File: config.mk
export PLATFORM = asap7
export DESIGN_NAME = scan_frame_builder
export DESIGN_NICKNAME = d
export VERILOG_FILES = /design/src/rtl/scan_frame_pkg.sv /design/src/rtl/scan_header_gen.sv /design/src/rtl/scan_frame_builder.sv
export SDC_FILE = /design/constraint.sdc
export NUM_CORES = 1
export LEC_CHECK = 0
export ABC_CLOCK_PERIOD_IN_PS = 490
export BUFFER_PORTS_ARGS = -buffer_cell BUFx2_ASAP7_75t_R
export CORE_ASPECT_RATIO = 2
export CORE_MARGIN = 1
export CORE_UTILIZATION = 42
export CORNER = TC
export CTS_CLUSTER_SIZE = 8
export DETAILED_ROUTE_END_ITERATION = 7
export GPL_TIMING_DRIVEN = 0
export PLACE_DENSITY = 0.73
export SLEW_MARGIN = 20
export SYNTH_ARGS = -nofsm -noshare
export SYNTH_HDL_FRONTEND = slang
export SYNTH_HIERARCHICAL = 1
export SYNTH_MINIMUM_KEEP_SIZE = 0
export SYNTH_SLANG_ARGS = --single-unit
File: constraint.sdc
# times in ps, capacitances in fF
create_clock -name clk_i -period 490 [get_ports clk_i]
set_input_delay 73.5 -clock clk_i [delete_from_list [all_inputs] [get_ports clk_i]]
set_output_delay 73.5 -clock clk_i [all_outputs]
set_load 3 [all_outputs]
File: src/rtl/scan_frame_pkg.sv
// Shared types and constants for the scan frame builder: FSM states,
// header layout and the header-word selector.
package scan_frame_pkg;

   localparam logic [15:0] SYNC_WORD  = 16'hA55A;
   localparam int          HDR_WORDS  = 4;
   localparam int          SCAN_WORDS = 52;

   typedef enum logic [2:0] {
      IDLE,
      HEADER,
      COLLECT,
      PUBLISH,
      WAIT_DONE
   } state_t;

   typedef logic [1:0] hdr_idx_t;

   // Header layout: sync, scan sequence, timestamp high, timestamp low.
   function automatic logic [15:0] hdr_word(input hdr_idx_t    idx,
                                            input logic [15:0] sync,
                                            input logic [15:0] seq,
                                            input logic [31:0] ts);
      case (idx)
         2'd0:    return sync;
         2'd1:    return seq;
         2'd2:    return ts[31:16];
         default: return ts[15:0];
      endcase
   endfunction

endpackage

File: src/rtl/scan_header_gen.sv
// Free-running timestamp, per-scan timestamp latch and the 4-word header mux.
module scan_header_gen #(
   parameter logic [15:0] SYNC_WORD = scan_frame_pkg::SYNC_WORD
) (
   input  logic                     clk_i,
   input  logic                     rst_ni,
   input  logic                     i_latch,
   input  scan_frame_pkg::hdr_idx_t i_idx,
   input  logic [15:0]              i_seq,
   output logic [15:0]              o_word
);
   import scan_frame_pkg::*;

   logic [31:0] r_ts;
   logic [31:0] r_ts_lat;
   logic [15:0] w_words [HDR_WORDS];

   always_ff @(posedge clk_i or negedge rst_ni) begin
      if (!rst_ni) begin
         r_ts     <= '0;
         r_ts_lat <= '0;
      end else begin
         r_ts <= r_ts + 1'b1;
         if (i_latch) begin
            r_ts_lat <= r_ts;
         end
      end
   end

   // The latch happens on word 0, so words 2/3 always see this scan's stamp.
   genvar gi;
   generate
      for (gi = 0; gi < HDR_WORDS; gi++) begin : g_word
         assign w_words[gi] = hdr_word(hdr_idx_t'(gi), SYNC_WORD, i_seq, r_ts_lat);
      end
   endgenerate

   assign o_word = w_words[i_idx];

endmodule

File: src/rtl/scan_frame_builder.sv
// Builds header-prefixed scans in the scan SRAM from the sample stream and
// publishes them to the packet former once a full packet is stored.
module scan_frame_builder #(
   parameter int          SCAN_WORDS       = scan_frame_pkg::SCAN_WORDS,
   parameter int          HDR_WORDS        = scan_frame_pkg::HDR_WORDS,
   parameter int          SCANS_PER_PACKET = 1,
   parameter int          ADDR_W           = 20,
   parameter logic [15:0] SYNC_WORD        = scan_frame_pkg::SYNC_WORD
) (
   input  logic              clk_i,
   input  logic              rst_ni,
   input  logic              sample_valid,
   input  logic [15:0]       sample_data,
   output logic              sample_ready,
   output logic [ADDR_W-1:0] sram_wr_addr,
   output logic [15:0]       sram_wr_data,
   output logic              sram_we,
   output logic              packet_formed,
   input  logic              eth_forming_packet,
   output logic [31:0]       num_scans,
   output logic [15:0]       seq_num,
   output logic              busy
);
   import scan_frame_pkg::*;

   localparam int SAMPLES = SCAN_WORDS - HDR_WORDS;
   localparam int CNT_W   = $clog2(SAMPLES);
   localparam int SCAN_W  = (SCANS_PER_PACKET > 1) ? $clog2(SCANS_PER_PACKET) : 1;

   localparam logic [CNT_W-1:0]  LAST_SAMPLE = CNT_W'(SAMPLES - 1);
   localparam logic [SCAN_W-1:0] LAST_SCAN   = SCAN_W'(SCANS_PER_PACKET - 1);
   localparam hdr_idx_t          LAST_HDR    = hdr_idx_t'(HDR_WORDS - 1);

   state_t            r_state;
   state_t            w_state_next;
   logic [CNT_W-1:0]  r_word_cnt;
   logic [SCAN_W-1:0] r_scan_cnt;
   logic [ADDR_W-1:0] r_wr_ptr;
   hdr_idx_t          r_hdr_idx;
   logic [15:0]       r_scan_seq;
   logic [15:0]       r_seq_num;
   logic              r_ready;
   logic              r_we;
   logic [ADDR_W-1:0] r_wr_addr;
   logic [15:0]       r_wr_data;
   logic              r_packet_formed;

   logic              w_xfer;
   logic              w_scan_done;
   logic              w_hdr_done;
   logic              w_ts_latch;
   logic [15:0]       w_hdr_word;

   assign w_xfer      = sample_valid && r_ready;
   assign w_scan_done = w_xfer && (r_word_cnt == LAST_SAMPLE);
   assign w_hdr_done  = (r_hdr_idx == LAST_HDR);
   assign w_ts_latch  = (r_state == HEADER) && (r_hdr_idx == '0);

   scan_header_gen #(
      .SYNC_WORD (SYNC_WORD)
   ) u_header_gen (
      .clk_i   (clk_i),
      .rst_ni  (rst_ni),
      .i_latch (w_ts_latch),
      .i_idx   (r_hdr_idx),
      .i_seq   (r_scan_seq),
      .o_word  (w_hdr_word)
   );

   always_ff @(posedge clk_i or negedge rst_ni) begin
      if (!rst_ni) begin
         r_state <= IDLE;
      end else begin
         r_state <= w_state_next;
      end
   end

   always_comb begin
      w_state_next = r_state;
      case (r_state)
         IDLE:      w_state_next = HEADER;
         HEADER:    if (w_hdr_done) w_state_next = COLLECT;
         COLLECT:   if (w_scan_done) w_state_next = (r_scan_cnt == LAST_SCAN) ? PUBLISH : HEADER;
         PUBLISH:   if (eth_forming_packet) w_state_next = WAIT_DONE;
         WAIT_DONE: if (!eth_forming_packet) w_state_next = IDLE;
         default:   w_state_next = IDLE;
      endcase
   end

   // Ready and packet_formed are registered from the next state so they line
   // up exactly with the state they describe.
   always_ff @(posedge clk_i or negedge rst_ni) begin
      if (!rst_ni) begin
         r_word_cnt      <= '0;
         r_scan_cnt      <= '0;
         r_wr_ptr        <= '0;
         r_hdr_idx       <= '0;
         r_scan_seq      <= '0;
         r_seq_num       <= '0;
         r_ready         <= 1'b0;
         r_we            <= 1'b0;
         r_wr_addr       <= '0;
         r_wr_data       <= '0;
         r_packet_formed <= 1'b0;
      end else begin
         r_ready         <= (w_state_next == COLLECT);
         r_packet_formed <= (w_state_next == PUBLISH);
         r_we            <= 1'b0;
         case (r_state)
            IDLE: begin
               r_word_cnt <= '0;
               r_scan_cnt <= '0;
               r_wr_ptr   <= '0;
               r_hdr_idx  <= '0;
            end
            HEADER: begin
               r_we      <= 1'b1;
               r_wr_addr <= r_wr_ptr;
               r_wr_data <= w_hdr_word;
               r_wr_ptr  <= r_wr_ptr + 1'b1;
               r_hdr_idx <= w_hdr_done ? '0 : r_hdr_idx + 1'b1;
            end
            COLLECT: begin
               if (w_xfer) begin
                  r_we      <= 1'b1;
                  r_wr_addr <= r_wr_ptr;
                  r_wr_data <= sample_data;
                  if (w_scan_done) begin
                     r_word_cnt <= '0;
                     r_scan_seq <= r_scan_seq + 1'b1;
                     // Pointer folds back to 0 so it never leaves the packet area.
                     if (r_scan_cnt == LAST_SCAN) begin
                        r_scan_cnt <= '0;
                        r_wr_ptr   <= '0;
                     end else begin
                        r_scan_cnt <= r_scan_cnt + 1'b1;
                        r_wr_ptr   <= r_wr_ptr + 1'b1;
                     end
                  end else begin
                     r_word_cnt <= r_word_cnt + 1'b1;
                     r_wr_ptr   <= r_wr_ptr + 1'b1;
                  end
               end
            end
            WAIT_DONE: begin
               if (!eth_forming_packet) begin
                  r_seq_num <= r_seq_num + 1'b1;
               end
            end
            default: ;
         endcase
      end
   end

   assign sample_ready  = r_ready;
   assign sram_wr_addr  = r_wr_addr;
   assign sram_wr_data  = r_wr_data;
   assign sram_we       = r_we;
   assign packet_formed = r_packet_formed;
   assign num_scans     = 32'(SCANS_PER_PACKET);
   assign seq_num       = r_seq_num;
   assign busy          = (r_state != IDLE);

endmodule
; Word level (Yosys, flattened, before mapping)
; Index checks and enable logic that the tools add are counted.
[word_totals]
ff_bits = 167
word_cells = 78
input_bits = 20
[classes]
eq_ne = 10
mux = 28
reduce_logical = 16
bitwise_logic = 2
addsub = 7
n_lt_le_gt_ge = 1
[ops]
columns = op, n
row1 = 20-bit two-way mux, 4
row2 = 20-bit case mux with 3 select lines, 1
row3 = 16-bit two-way mux, 3
row4 = 20-bit case mux with 2 select lines, 1
row5 = 16-bit by 1-bit adder with 16-bit output (second input constant), 2
row6 = 32-bit by 1-bit adder with 32-bit output (second input constant), 1
row7 = 16-bit binary-select mux with 2-bit select, 1
row8 = 16-bit case mux with 2 select lines, 1
row9 = 20-bit by 1-bit adder with 20-bit output (second input constant), 1
row10 = 3-bit case mux with 5 select lines, 1
row11 = 3-bit by 2-bit == test with 1-bit output (second input constant), 4
row12 = 3-bit two-way mux, 4
row13 = 6-bit two-way mux, 2
row14 = 6-bit case mux with 2 select lines, 1
row15 = 2-bit AND reduction, 4
row16 = 6-bit by 1-bit adder with 6-bit output (second input constant), 1
row17 = 6-bit == test (second input constant), 1
row18 = 3-bit AND reduction, 2
row19 = 2-bit nonzero test, 3
row20 = 3-bit nonzero test, 2
row21 = 1-bit two-way mux, 4
row22 = 2-bit two-way mux, 2
row23 = 2-bit inequality test (second input constant), 2
row24 = 1-bit case mux with 2 select lines, 2
row25 = other kinds (12), 14

; Logic depth before layout (Yosys ltp)
; Gate-level depths: netlist of the first run.
[depth]
word_depth = 5
mapped_depth = 9
depth_no_buf = 8

; Cells and area by module
; Netlist of the first run, hierarchy kept.
[modules_own_cells]
columns = module, instances, cells_each, area_per_inst_um2
row1 = scan_frame_builder, 1, 543, 77.391
row2 = scan_header_gen, 1, 300, 46.452

; Least setup slack after synthesis of the first run
; No wires, ideal clock.
[synth_path]
path_kind = register -> register
start = register u_header_gen.r_ts[0]
end = register u_header_gen.r_ts[28]
path_slack_ps = 152.7
required_ps = 471.1
path_buffers = 0
arrival_time_ps = 318.4
stages_incl_launch_ff = 6
cell_sequence = DFFASRHQNx1 -> OR4x2 -> OR4x2 -> OR3x2 -> OR4x1 -> XOR2x2
[synth_between]
elab_chain_len = 1
[synth_rtl]
columns = element, line
row1 = "start, declared", scan_header_gen.sv:14  ; logic [31:0] r_ts;
row2 = "start signal, assigned", scan_header_gen.sv:23  ; r_ts <= r_ts + 1'b1;
row3 = 32-bit by 1-bit adder with 32-bit output, scan_header_gen.sv:23
; Every way passes these cells.
; A chain may end at the register's enable or synchronous reset.

; Final worst setup path of the first run
; Ends and elaborated chain as after synthesis.

==> impl.org, run 1 <==
** Outcome
- The run finished with clean final reports.

** Pwr
- Summing internal, switching and leakage power gives 1.82 mW.
- Static Leak :: between 100 and 150 nW
- Switching portion of total power :: 0.374
- The share of total power dissipated in sequential elements is 0.295.
- Cell-internal power :: 1.14 mW
- Summed over all nets, the switching power comes to just under 700 µW.
- Logic gate share of total power :: 0.456
- Worst supply voltage drop on vdd :: about 3.6 mV
- Dividing total power by cell area gives a power density of ~12000 nW/µm².
- Clock network fraction of total power :: 0.249

** Critical path
- The worst setup path is of the reg -> reg kind.
- Among all stages on the critical path, the largest delay is contributed by DFFASRHQNx1.
- Critical path arrival :: 425 ps
- Buf/Inv on CP :: 0
- Peak fanout along the critical path :: 7
- Cell repeated most along the worst path :: OR4x2
- On the worst path, the slowest cell contributes a delay of 81 ps.
- The critical path goes through OR4x2 -> OR4x2 -> OR3x2 -> OR4x1 -> XOR2x2.
- Category of the worst setup path capture point :: register
- The worst setup path is launched from a register.
- Required arrival time at the worst endpoint :: roughly 550 ps
- Crit-path leading delay family :: simple AND/OR/NAND/NOR gates

** Die
- The core region is 291 µm².
- Die ar. :: between 300 and 400 µm²
- In this run the count of I/O pins placed on the die edge is about 110.
- The die is 26.3 µm tall.
- FP Rows :: 89
- Starting utilization of the core area :: 0.426
- From left edge to right edge, the die measures approximately 14 µm.

** Clock network
- CTS placed an instance of BUFx8 at the clock tree root.
- Setup bufs post-CTS :: 0
- Clock latency on the worst-skew pair, taken at its later pin, is roughly 84 ps.
- The clock passes through at most 2 buffers.
- Worst-path clk slew :: 14 ps
- Clock tree from TritonCTS :: done
- Clock tree synthesis found a total of between 150 and 200 sinks.
- The H-tree was split into 4 levels.
- Number of buffers inserted during clock tree synthesis :: 17

** Routing
- For this block, the routed nets add up to 2430 µm of wire.
- The detailed router finished its first iteration with 195 violations.
- Routed vias/inst :: around 6
- Before antenna repair, the detailed router went through 4 iterations.
- After detailed routing, the number of remaining DRC violations is 0.
- After detailed routing, the average wire length per cell comes to around 1.8 µm.
- Residual antenna-violating net count after detailed routing :: 0
- Via count of the routed design :: 8024

** Yosys
- Parity-gate share of the synthesized area counting xor and xnor cells :: 0.0668
- Adder and majority gate portion of the synthesized area :: 0
- In this run, synthesis produced a sequential element count of about 170.
- Synthesized cell area :: about 120 µm²
- The post-synthesis compound-gate area fraction is 0.135.
- In this run the mean area of a mapped cell was approximately 0.15 µm².
- For this run, the number of Yosys warnings is 33.
- After synthesis, the largest family of logic cells by area is simple AND/OR/NAND/NOR gates.
- The netlist uses 35 different library cells.
- Syn Inst Count :: ~840
- Sequential-to-total area share from yosys stat :: 0.508
- Of the total synthesized cell area, the portion taken by AND, OR, NAND and NOR gates is 0.202.

** Timing
- Final Hold Violating Endpoints :: 0
- Count of pins over their slew limit :: 0
- Dividing the final minimum period by the clock period gives 0.743.
- Min cycle time layout :: 364 ps
- Number of setup violations in the final report :: 0
- Setup Total Neg Slack :: 0 ps
- For the pin with the worst max-slew slack, the measured transition is 126 ps.
- Based on the critical path, the design can be clocked at up to 2750 MHz.
- RSZ-0062 raised after global routing :: false
- Headroom to the max-slew limit came out at 0.607.
- Across the routed clock network, the largest skew measured is 11.2 ps.

** Layout
- Antenna Cells :: 0
- In the final layout, the share of cells above drive strength 1 is 0.331.
- In the final design database the tool counted ~1200 nets.
- Relative to the synthesized area, the layout overhead comes to 22.6%.
- Final standard cell utilization of the core :: 0.522

** Job
- MaxCap Viol Count :: 0

** GRT
- Across every metal layer, demand over resource in global routing totals 0.0824.
- Overflow left after global routing :: 0
- Pin count of the biggest net entering global routing :: 61
- The first global-routing pass estimated roughly 3800 µm of wire.
- The number of global-route vias before repair came to 7686.

** Min path
- Worst min-delay path class :: in -> async

** Place
- Count of port buffers added during placement :: 75
- Detailed Place HPWL :: between 1500 and 2000 µm
- Final RePlAce weighted congestion :: between 0.5 and 0.6
## final cells by class
cell class              instances  area (µm²)
well taps                     178        5.19
plain buffers                  69        5.23
repair buffers                 78        6.49
flip-flops and latches        166        62.9
clock inverters                12        2.00
tie cells                     198        8.66
clock buffers                  20        5.76
multi-input cells             479        50.0
inverters                     126        5.57
fillers                      1532         139
## sequential cells by signal, summed over array words and instances (netlist names)
signal and cells:
u_header_gen/r_ts 32, r_state 3, sram_we 1, u_header_gen/r_ts_lat 32
sample_ready 1, r_word_cnt 6, r_scan_seq 16, sram_wr_addr 20
seq_num 16, packet_formed 1, r_wr_ptr 20, sram_wr_data 16
r_hdr_idx 2
## per-layer routing
metal	GRT usage	up-vias	wire length, µm
M1	-	3092	-
M2	0.145	4515	754
M3	0.194	338	1420
M4	0.0220	75	135
M5	0.0357	2	115
M6	0	2	0
M7	0	-	0
## Yosys cell counts (all sizes together)
cell / n / area share
XOR2: 20 / 0.026
NOR2: 17 / 0.012
TIEHI: 2 / 0.00071
TIELO: 1 / 0.00035
BUF: 69 / 0.042
AO21: 27 / 0.019
AOI22: 7 / 0.0082
OA211: 12 / 0.011
OR2: 21 / 0.015
NOR3: 3 / 0.0039
OA21: 74 / 0.061
OAI21: 20 / 0.019
DFFASRHQN: 166 / 0.51
AND5: 1 / 0.00094
OR5: 10 / 0.0094
AO22: 8 / 0.0085
AND2: 42 / 0.030
AND3: 29 / 0.020
XNOR2: 31 / 0.041
OR4: 31 / 0.026
OR3: 54 / 0.038
NAND2: 59 / 0.042
OA31: 1 / 0.0018
AND4: 5 / 0.0041
INV: 126 / 0.045
AOI21: 7 / 0.0066
## kinds of logic (layout without fill, tap and decap cells)
group	count (synthesis)	count (layout)
buf+inv	195	305
other cells	3	198
flops	166	166
xor+xnor	51	51
compound gates	156	156
simple gates	272	272
## worst paths after layout
| kind | startpoint | end | slack, ps | depth (start not counted) |
|---|---|---|---|---|
| hold / removal | rst_ni | sram_wr_addr[0] | 5 | 2 |
| setup reg to reg | u_header_gen/r_ts[0] | u_header_gen/r_ts[28] | 126 | 5 |
| setup / recovery | u_header_gen/r_ts[0] | u_header_gen/r_ts[28] | 126 | 5 |
| hold reg to reg | u_header_gen/r_ts[21] | u_header_gen/r_ts[21] | 63 | 1 |
| max in group asynchronous | rst_ni | u_header_gen/r_ts_lat[2] | 316 | 4 |
| min in group clk_i | eth_forming_packet | r_state[2] | 18 | 2 |
## power by group through the flow
stage | clock network, mW | logic, mW | registers, mW
after CTS | 0.461 | 0.833 | 0.538
after detailed placement | 0 | 0.829 | 0.545
after floorplan | 0 | 0.674 | 0.538
after global routing | 0.474 | 0.870 | 0.542
after global placement | 0 | 0.820 | 0.545
final | 0.454 | 0.831 | 0.538
## through the flow
stage | setup slack (ps) | hold slack, ps | cells | instance area (µm²)
2_1_floorplan | 153 | 52.3 | 1038 | 132
3_3_place_gp | 110 | 63.4 | 1291 | 143
3_5_place_dp | 131 | 64.0 | 1293 | 144
4_1_cts | 125 | 9.26 | 1326 | 152
5_1_grt | 120 | 3.66 | 1326 | 152
6_report | 126 | 5.27 | 1326 | 152
## cell usage in the layout, fill, tap and decap left out, types with 3 or more instances in the layout
cell	synthesis	routed
AOI21x1	7	7
OA211x2	12	12
OR2x2	21	21
AND4x1	5	5
TIELOx1	1	31
OR3x1	53	53
NOR2x1	17	17
OR5x1	10	10
XNOR2x1	6	6
XOR2x2	20	20
NOR3x1	3	3
AOI22x1	7	7
BUFx2	61	137
AND2x2	41	41
DFFASRHQNx1	166	166
OA21x2	74	74
OAI21x1	20	20
BUFx3	6	6
AND3x1	29	29
BUFx16f	0	16
NAND2x1	59	59
OR4x1	29	29
XNOR2x2	25	25
AO22x1	8	8
TIEHIx1	2	167
AO21x1	27	27
INVx6	0	6
INVx1	123	123
## timing repair
action / CTS / global route
resized for setup: 0 / 0
hold endpoints to repair: 15 / 0
endpoints found under the setup margin: 0 / 0
hold buffers: 1 / 0
(Power assumes the default switching activity.)
==> run 2: changes to the inputs <==
Settings changed: ABC_CLOCK_PERIOD_IN_PS 490 to 360.
Clock period 490 ps to 360 ps, I/O delays scaled along.
==> run 2 against run 1 <==
Against the previous run:
- maximum frequency up 4.0%
- critical path depth unchanged
- clock skew down 0.21 ps
- non-clock buffer count up 7
- combinational power up 36%
- core utilization up 0.22 points
- global-route usage up 0.053 points
- critical endpoint unchanged
==> impl.org, run 2 (synthesis gave the netlist of run 1 again) <==
** Outcome
- The flow ran to the end, and the final reports show no timing, DRC or antenna violations.

** Critical path
- Crit Path Class :: reg -> reg
- The highest cell delay on the worst timing path was 70 ps (-12 ps).
- Master of the slowest instance on the critical path :: DFFASRHQNx1
- The most numerous cell type found on the critical path is OR4x2.
- The logic depth of the worst register-to-register path was 5 (unchanged).
- In this run the critical register-to-register path is launched from u_header_gen/r_ts[2].
- In this design, the largest share of critical-path delay is due to simple AND/OR/NAND/NOR gates.
- Register-to-register path setup slack :: 10 ps (-116 ps)
- Startpoint type of the worst setup path :: register
- Buf/Inv on CP :: 0 (unchanged)
- Peak fanout along the critical path :: 7 (unchanged)
- The arrival time at the worst endpoint is 412 ps (-14 ps).
- Worst r2r dst :: u_header_gen/r_ts[28]
- Category of the worst setup path capture point :: register
- Number of logic stages on the critical path including buffering :: 5 (unchanged)
- The endpoint required time on the critical path is 422 ps (-130 ps).
- Cells along the critical path :: OR4x2 -> OR4x2 -> OR3x2 -> OR4x1 -> XOR2x2

** Layout
- The final standard cell count with taps included and fillers excluded was 1333 (+0.53%).
- Cell area after layout :: 152 µm² (+0.41%)
- The number of fill cells in the layout came to 1527 (-0.33%).
- Area delta synth->final :: 23.1%
- The total number of nets in the final design came to 1162 (+0.61%).
- In the final layout, the registers with the most flip-flops are u_header_gen/r_ts (32), u_header_gen/r_ts_lat (32).
- Leaving out fill and tap cells, the most frequent cell in the layout is TIEHIx1.
- Antenna Cells :: 0 (unchanged)
- Most frequent cells in the layout :: 167 x TIEHIx1, 166 x DFFASRHQNx1, 140 x BUFx2
- The fraction of final layout cells with drive strength greater than 1 is 0.336 (+0.00492).

** Timing
- Worst clock skew :: 11.0 ps (-0.212 ps)
- The tightest slew margin relative to the limit was 0.675 (+0.0671).
- Final Hold Violating Endpoints :: 0 (unchanged)
- The minimum period implied by the final worst setup slack is 350 ps (-13.9 ps).
- Fmax achieved :: 2860 MHz (+4.0%)
- Final worst-path cycle share :: 0.972 (+0.229)
- Setup repair after global routing left no endpoint under its margin.
- Final Hold Slack :: 5.95 ps (+0.676 ps)
- Count of pins over their slew limit :: 0 (unchanged)
- Number of setup violations in the final report :: 0 (unchanged)
- Final worst setup slack :: 10.0 ps (-116 ps)
- The worst-margin pin slew came to 104 ps (-21.5 ps).

** Routing
- The number of DRC markers in iteration 0 was 224 (+15%).
- Final wirelength :: 2440 µm (+0.70%)
- Mean routed wirelength per cell :: 1.83 µm (+0.17%)
- The number of vias in the routed layout came to 8063 (+0.49%).
- The first-pass iteration count of the detailed router was 4 (unchanged).
- The residual antenna-violating net count after detailed routing came to 0 (unchanged).
- The per-cell via count in the routed design was 6.05 (about the same).
- The total DRC errors in the routed layout is 0 (unchanged).

** GRT
- The global route total overflow came to 0 (unchanged).
- Aggregate global-route resource usage :: 0.0829 (+0.000526)
- The number of global-route vias before repair was 7711 (+0.33%).
- Pin count of the biggest net entering global routing :: 61 (unchanged)
- Global-route wire length before repair :: 3850 µm (+0.55%)

** Min path
- Worst min-delay path class :: in -> async

** Place
- The estimated wirelength of the detail-placed design is 1920 µm (unchanged).
- The number of cells in the design after placement is 1293 (unchanged).
- The post-place setup slack is 0.559 ps (-130 ps).
- Final RePlAce weighted congestion :: 0.581 (unchanged)
- The count of input and output buffers is 75 (unchanged).
- DP Area :: 144 µm² (unchanged)

** Die
- The placeable core region came to 291 µm² (unchanged).
- The total die area was 372 µm² (unchanged).
- Chip height :: 26.3 µm (unchanged)
- The x dimension of the die is 14.1 µm (unchanged).
- Starting utilization of the core area :: 0.426 (unchanged)
- The row count came to 89 (unchanged).
- The I/O pin count is 108 (unchanged).

** Pwr
- Static Leak :: 106 nW (+1.0%)
- Worst supply voltage drop on vdd :: 4.87 mV (+36%)
- The post-route total power was 2.48 mW (+36%).
- Total power density per cell area :: 16300 nW/µm² (+36%)

** Clock network
- The clock transition at the registers of the reported paths was 14 ps (about the same).
- Number of buffers inserted during clock tree synthesis :: 17 (unchanged)
- The insertion delay of the later-clocked pin in the worst-skew pair came to 84 ps (about the same).
- The TritonCTS sink count came to 166 (unchanged).
- TritonCTS built the clock tree.
- The tree is rooted in a BUFx8.
- The maximum buffer depth of the clock tree was 2 (unchanged).
- The deepest level of the CTS H-tree is 4 (unchanged).

** Job
- The max-cap check violation count came to 0 (unchanged).
[run 2: layer usage]
metal | vias to the layer above | wire (µm) | GRT usage
M7 | - | 0 | 0
M1 | 3106 | - | -
M2 | 4529 | 749 | 0.145
M3 | 345 | 1440 | 0.197
M6 | 2 | 0 | 0
M4 | 79 | 142 | 0.0220
M5 | 2 | 113 | 0.0351
[run 2: area by class of cell]
| class | count | area [µm²] | area share |
|---|---|---|---|
| plain buffers | 69 | 5.23 | 0.0343 |
| inverters | 126 | 5.57 | 0.0365 |
| clock buffers | 20 | 5.76 | 0.0378 |
| well taps | 178 | 5.19 | 0.0341 |
| repair buffers | 85 | 7.06 | 0.0463 |
| flip-flops and latches | 166 | 62.9 | 0.413 |
| multi-input cells | 479 | 50.0 | 0.328 |
| tie cells | 198 | 8.66 | 0.0568 |
| clock inverters | 12 | 2.00 | 0.0131 |
[run 2: worst reg2reg max path, delay by kind of cell, from the launching register on]
kind,cells,stage delay (ps)
flip-flops,1,70
AND/OR/NAND/NOR,4,228
XOR/XNOR,1,35
[run 2: how the worst max path moves through the flow]
stage                                     from                  endpoint  slack, ps
final                     u_header_gen/r_ts[2]     u_header_gen/r_ts[28]         10
after global routing                r_state[2]  u_header_gen/r_ts_lat[0]          5
after CTS                 u_header_gen/r_ts[2]     u_header_gen/r_ts[28]          4
after detailed placement  u_header_gen/r_ts[0]     u_header_gen/r_ts[28]        0.6
after global placement                  rst_ni      u_header_gen/r_ts[1]      -0.02
after floorplan           u_header_gen/r_ts[0]     u_header_gen/r_ts[28]         23
[run 2: repair_timing]
action	in CTS	in global routing
hold buffers	4	0
setup buffers	2	2
setup endpoints to repair	4	9
hold endpoints to repair	49	0
gates resized for setup	0	1
[run 2: metrics by stage]
stage	utilization	TNS [ps]
floorplan	-	0
global placement	0.492	-0.0398
detailed placement	0.495	0
CTS	0.524	0
global route	0.524	0
finish	0.524	0
[run 2: report_power, final]
part	internal (mW)	total [mW]	switching, mW
sequential	0.658	0.732	0.0741
combinational	0.537	1.13	0.596
clock	0.361	0.619	0.258
==> run 3: changes to the inputs <==
Settings changed: CORE_MARGIN 1 to 0.75.
==> run 3 against run 2 <==
Against the previous run:
- core utilization decreased by 0.41 points
- critical path type unchanged
- sequential share of layout area increased by 0.32 points
- cell area decreased by 0.77%
- critical path depth unchanged
- via count increased by 2.4%
- clock skew decreased by 2.0 ps
- sequential power about the same
- non-clock buffer count unchanged
- largest cell class unchanged
- global-route usage increased by 0.47 points
- largest power group unchanged
- worst setup slack got worse by 1.9 ps
- routed wire length decreased by 0.53%
==> impl.org, run 3 (synthesis gave the netlist of run 1 again) <==
** Clock network
- The number of buffers created by CTS is 17 (unchanged).
- CTS placed an instance of BUFx8 at the clock tree root.
- Clock tree from TritonCTS :: done
- The TritonCTS sink count came to 166 (unchanged).
- Worst-path clk slew :: 12 ps (-2 ps)
- CTS max path bufs :: 2 (unchanged)
- The deepest level of the CTS H-tree is 4 (unchanged).
- Latest clock arrival within the worst-skew pair :: 81 ps (-3 ps)

** Min path
- The min-delay analysis places its worst path in the category in -> async.

** Pwr
- Share of power burned in registers :: 0.300 (+0.005)
- The power dissipated by switching net loads is 895 µW (-3.6%).
- The static power due to leakage was 105 nW (-0.79%).
- Switching portion of total power :: 0.366 (-0.00774)
- The peak supply drop is 4.77 mV (-2.0%).
- The clock share of power came to 0.237 (-0.012).
- Cell-internal power :: 1.55 mW (-0.36%)
- Total power density per cell area :: 16200 nW/µm² (-0.81%)
- The proportion of power drawn by combinational gates was 0.464 (+0.008).

** Die
- The row count is 89 (unchanged).
- The x dimension of the die came to 13.6 µm (-3.5%).
- Top Ports :: 108 (unchanged)
- The chip height was 25.8 µm (-1.9%).
- Core ar. :: 291 µm² (unchanged)
- The initial standard-cell utilization of the core is 0.426 (unchanged).
- Die ar. :: 352 µm² (-5.4%)

** Critical path
- Peak fanout along the critical path :: 7 (unchanged)
- Cells along the critical path :: OR4x2 -> OR4x2 -> OR3x2 -> OR4x1 -> XOR2x2
- Master of the slowest instance on the critical path :: DFFASRHQNx1
- The endpoint required time on the critical path is 419 ps (-3 ps).
- Crit Reg-Reg Startpoint :: u_header_gen/r_ts[3]
- The endpoint identified for the worst register-to-register timing path is u_header_gen/r_ts[28].
- By instance count, the cell type seen most on the critical path is OR4x2.
- Critical path arrival :: 411 ps (about the same)
- Worst reg-to-reg path cell count :: 5 (unchanged)
- STA classifies the critical path endpoint as a register.
- The worst setup path is launched from a register.
- Crit Path Class :: reg -> reg
- Delay contributed by the slowest stage of the critical path :: 69 ps (about the same)
- The worst setup slack for register-to-register paths is 8 ps (-2 ps).

** Routing
- Mean routed wirelength per cell :: 1.83 µm (-0.38%)
- The number of DRC markers in iteration 0 was 213 (-4.9%).
- The first-pass iteration count of the detailed router was 4 (unchanged).
- Residual antenna-violating net count after detailed routing :: 0 (unchanged)
- Via count of the routed design :: 8260 (+2.4%)
- Routed vias/inst :: 6.21 (+2.6%)
- Post-route DRC :: 0 (unchanged)
- Final wirelength :: 2430 µm (-0.53%)

** Timing
- Setup Total Neg Slack :: 0 ps (unchanged)
- The worst clock skew came to 8.93 ps (-2.04 ps).
- Actual slew at the worst max-slew pin :: 145 ps (+41.1 ps)
- Count of pins over their slew limit :: 0 (unchanged)
- The period utilization was 0.977 (+0.00535).
- Final Hold Violating Endpoints :: 0 (unchanged)
- The minimum period implied by the final worst setup slack came to 352 ps (+1.93 ps).
- Fmax achieved :: 2840 MHz (-0.55%)
- Worst-case headroom to the max-slew limit :: 0.546 (-0.129)
- Number of setup violations in the final report :: 0 (unchanged)
- Setup repair after global routing left no endpoint under its margin.

** Job
- MaxCap Viol Count :: 0 (unchanged)

** Layout
- Leaving out fill and tap cells, the most frequent cells in the layout are 167 x TIEHIx1, 166 x DFFASRHQNx1, 143 x BUFx2.
- The library cell used most frequently in the layout, excluding fill and tap cells, is TIEHIx1.
- Final net count :: 1162 (unchanged)
- The number of inserted diodes is 0 (unchanged).
- The largest registers in the layout are u_header_gen/r_ts (32), u_header_gen/r_ts_lat (32).
- Fraction of final layout cells with drive strength greater than 1 :: 0.335 (-0.00115)
- Final standard cell utilization of the core :: 0.520 (-0.00406)
- Compared with the post-synthesis result, the final layout area differs by 22.1%.

** GRT
- Aggregate global-route resource usage :: 0.0876 (+0.00473)
- The pin count of the biggest net entering global routing came to 67 (+9.8%).
- The global-route wire length before repair was 3800 µm (-1.4%).
- The global route total overflow came to 0 (unchanged).
- The number of global-route vias before repair was 7835 (+1.6%).

** Place
- The estimated wirelength of the detail-placed design came to 1890 µm (-1.6%).
- The count of input and output buffers was 75 (unchanged).
- The placer congestion estimate is 0.575 (-0.93%).

** Outcome
- The flow ran to the end, and the final reports show no timing, DRC or antenna violations.
run 3: changes by cell type in the layout (fill, tap and decap cells not counted), sizes merged:
cell,delta
CKINVDC,-3
BUF,+3
INV,-2
run 3: final cells by class:
cell class              count  area (µm²)
well taps                 178        5.19
clock inverters             7       0.569
multi-input cells         479        50.0
plain buffers              69        5.23
flip-flops and latches    166        62.9
fillers                  1568         139
repair buffers             85        7.06
inverters                 126        5.57
clock buffers              23        6.01
tie cells                 198        8.66
run 3: power groups by stage:
stage | Sequential (mW) | Clock (mW) | Combinational (mW)
after floorplan | 0.732 | 0 | 0.918
after global placement | 0.742 | 0 | 1.11
after detailed placement | 0.742 | 0 | 1.13
after CTS | 0.734 | 0.587 | 1.13
after global routing | 0.740 | 0.604 | 1.18
final | 0.733 | 0.579 | 1.13
run 3: layer usage:
metal	GRT usage	vias to the layer above	wire length (µm)
M7	0	-	0
M6	0	0	3
M5	0.0389	2	124
M4	0.0216	103	136
M3	0.207	393	1430
M2	0.154	4658	737
M1	-	3104	-
run 3: timing repair:
action,4_1_cts,5_1_grt
gates cloned,0,0
setup buffers,2,2
endpoints found under the hold margin,47,0
endpoints found under the setup margin,5,12
gates resized for setup,0,1
hold buffers,4,0
run 3: worst max path at each step:
stage	startpoint	cells after the start	slack, ps	endpoint
after floorplan	u_header_gen/r_ts[0]	5	23	u_header_gen/r_ts[28]
after global placement	u_header_gen/r_ts[0]	5	2	u_header_gen/r_ts[31]
after detailed placement	u_header_gen/r_ts[0]	5	-2	u_header_gen/r_ts[28]
after CTS	u_header_gen/r_ts[2]	5	2	u_header_gen/r_ts[28]
after global routing	u_header_gen/r_ts[3]	5	3	u_header_gen/r_ts[28]
final	u_header_gen/r_ts[3]	5	8	u_header_gen/r_ts[28]
run 3: stage by stage:
step / power (mW) / cell area [µm²] / cells / worst slack (ps) / hold slack (ps)
floorplan: 1.65 / 132 / 1038 / 22.7 / 32.8
global placement: 1.86 / 143 / 1291 / 1.81 / 63.3
detailed placement: 1.87 / 144 / 1293 / -1.95 / 61.4
CTS: 2.45 / 151 / 1329 / 1.58 / 2.24
global route: 2.53 / 151 / 1331 / 3.33 / 2.78
finish: 2.44 / 151 / 1331 / 8.10 / 5.85
run 3: critical path, delay by kind of cell, from the launching register on:
| kind | cells | cell delay, ps |
|---|---|---|
| simple gates | 4 | 223 |
| flops | 1 | 69 |
| xor+xnor | 1 | 35 |
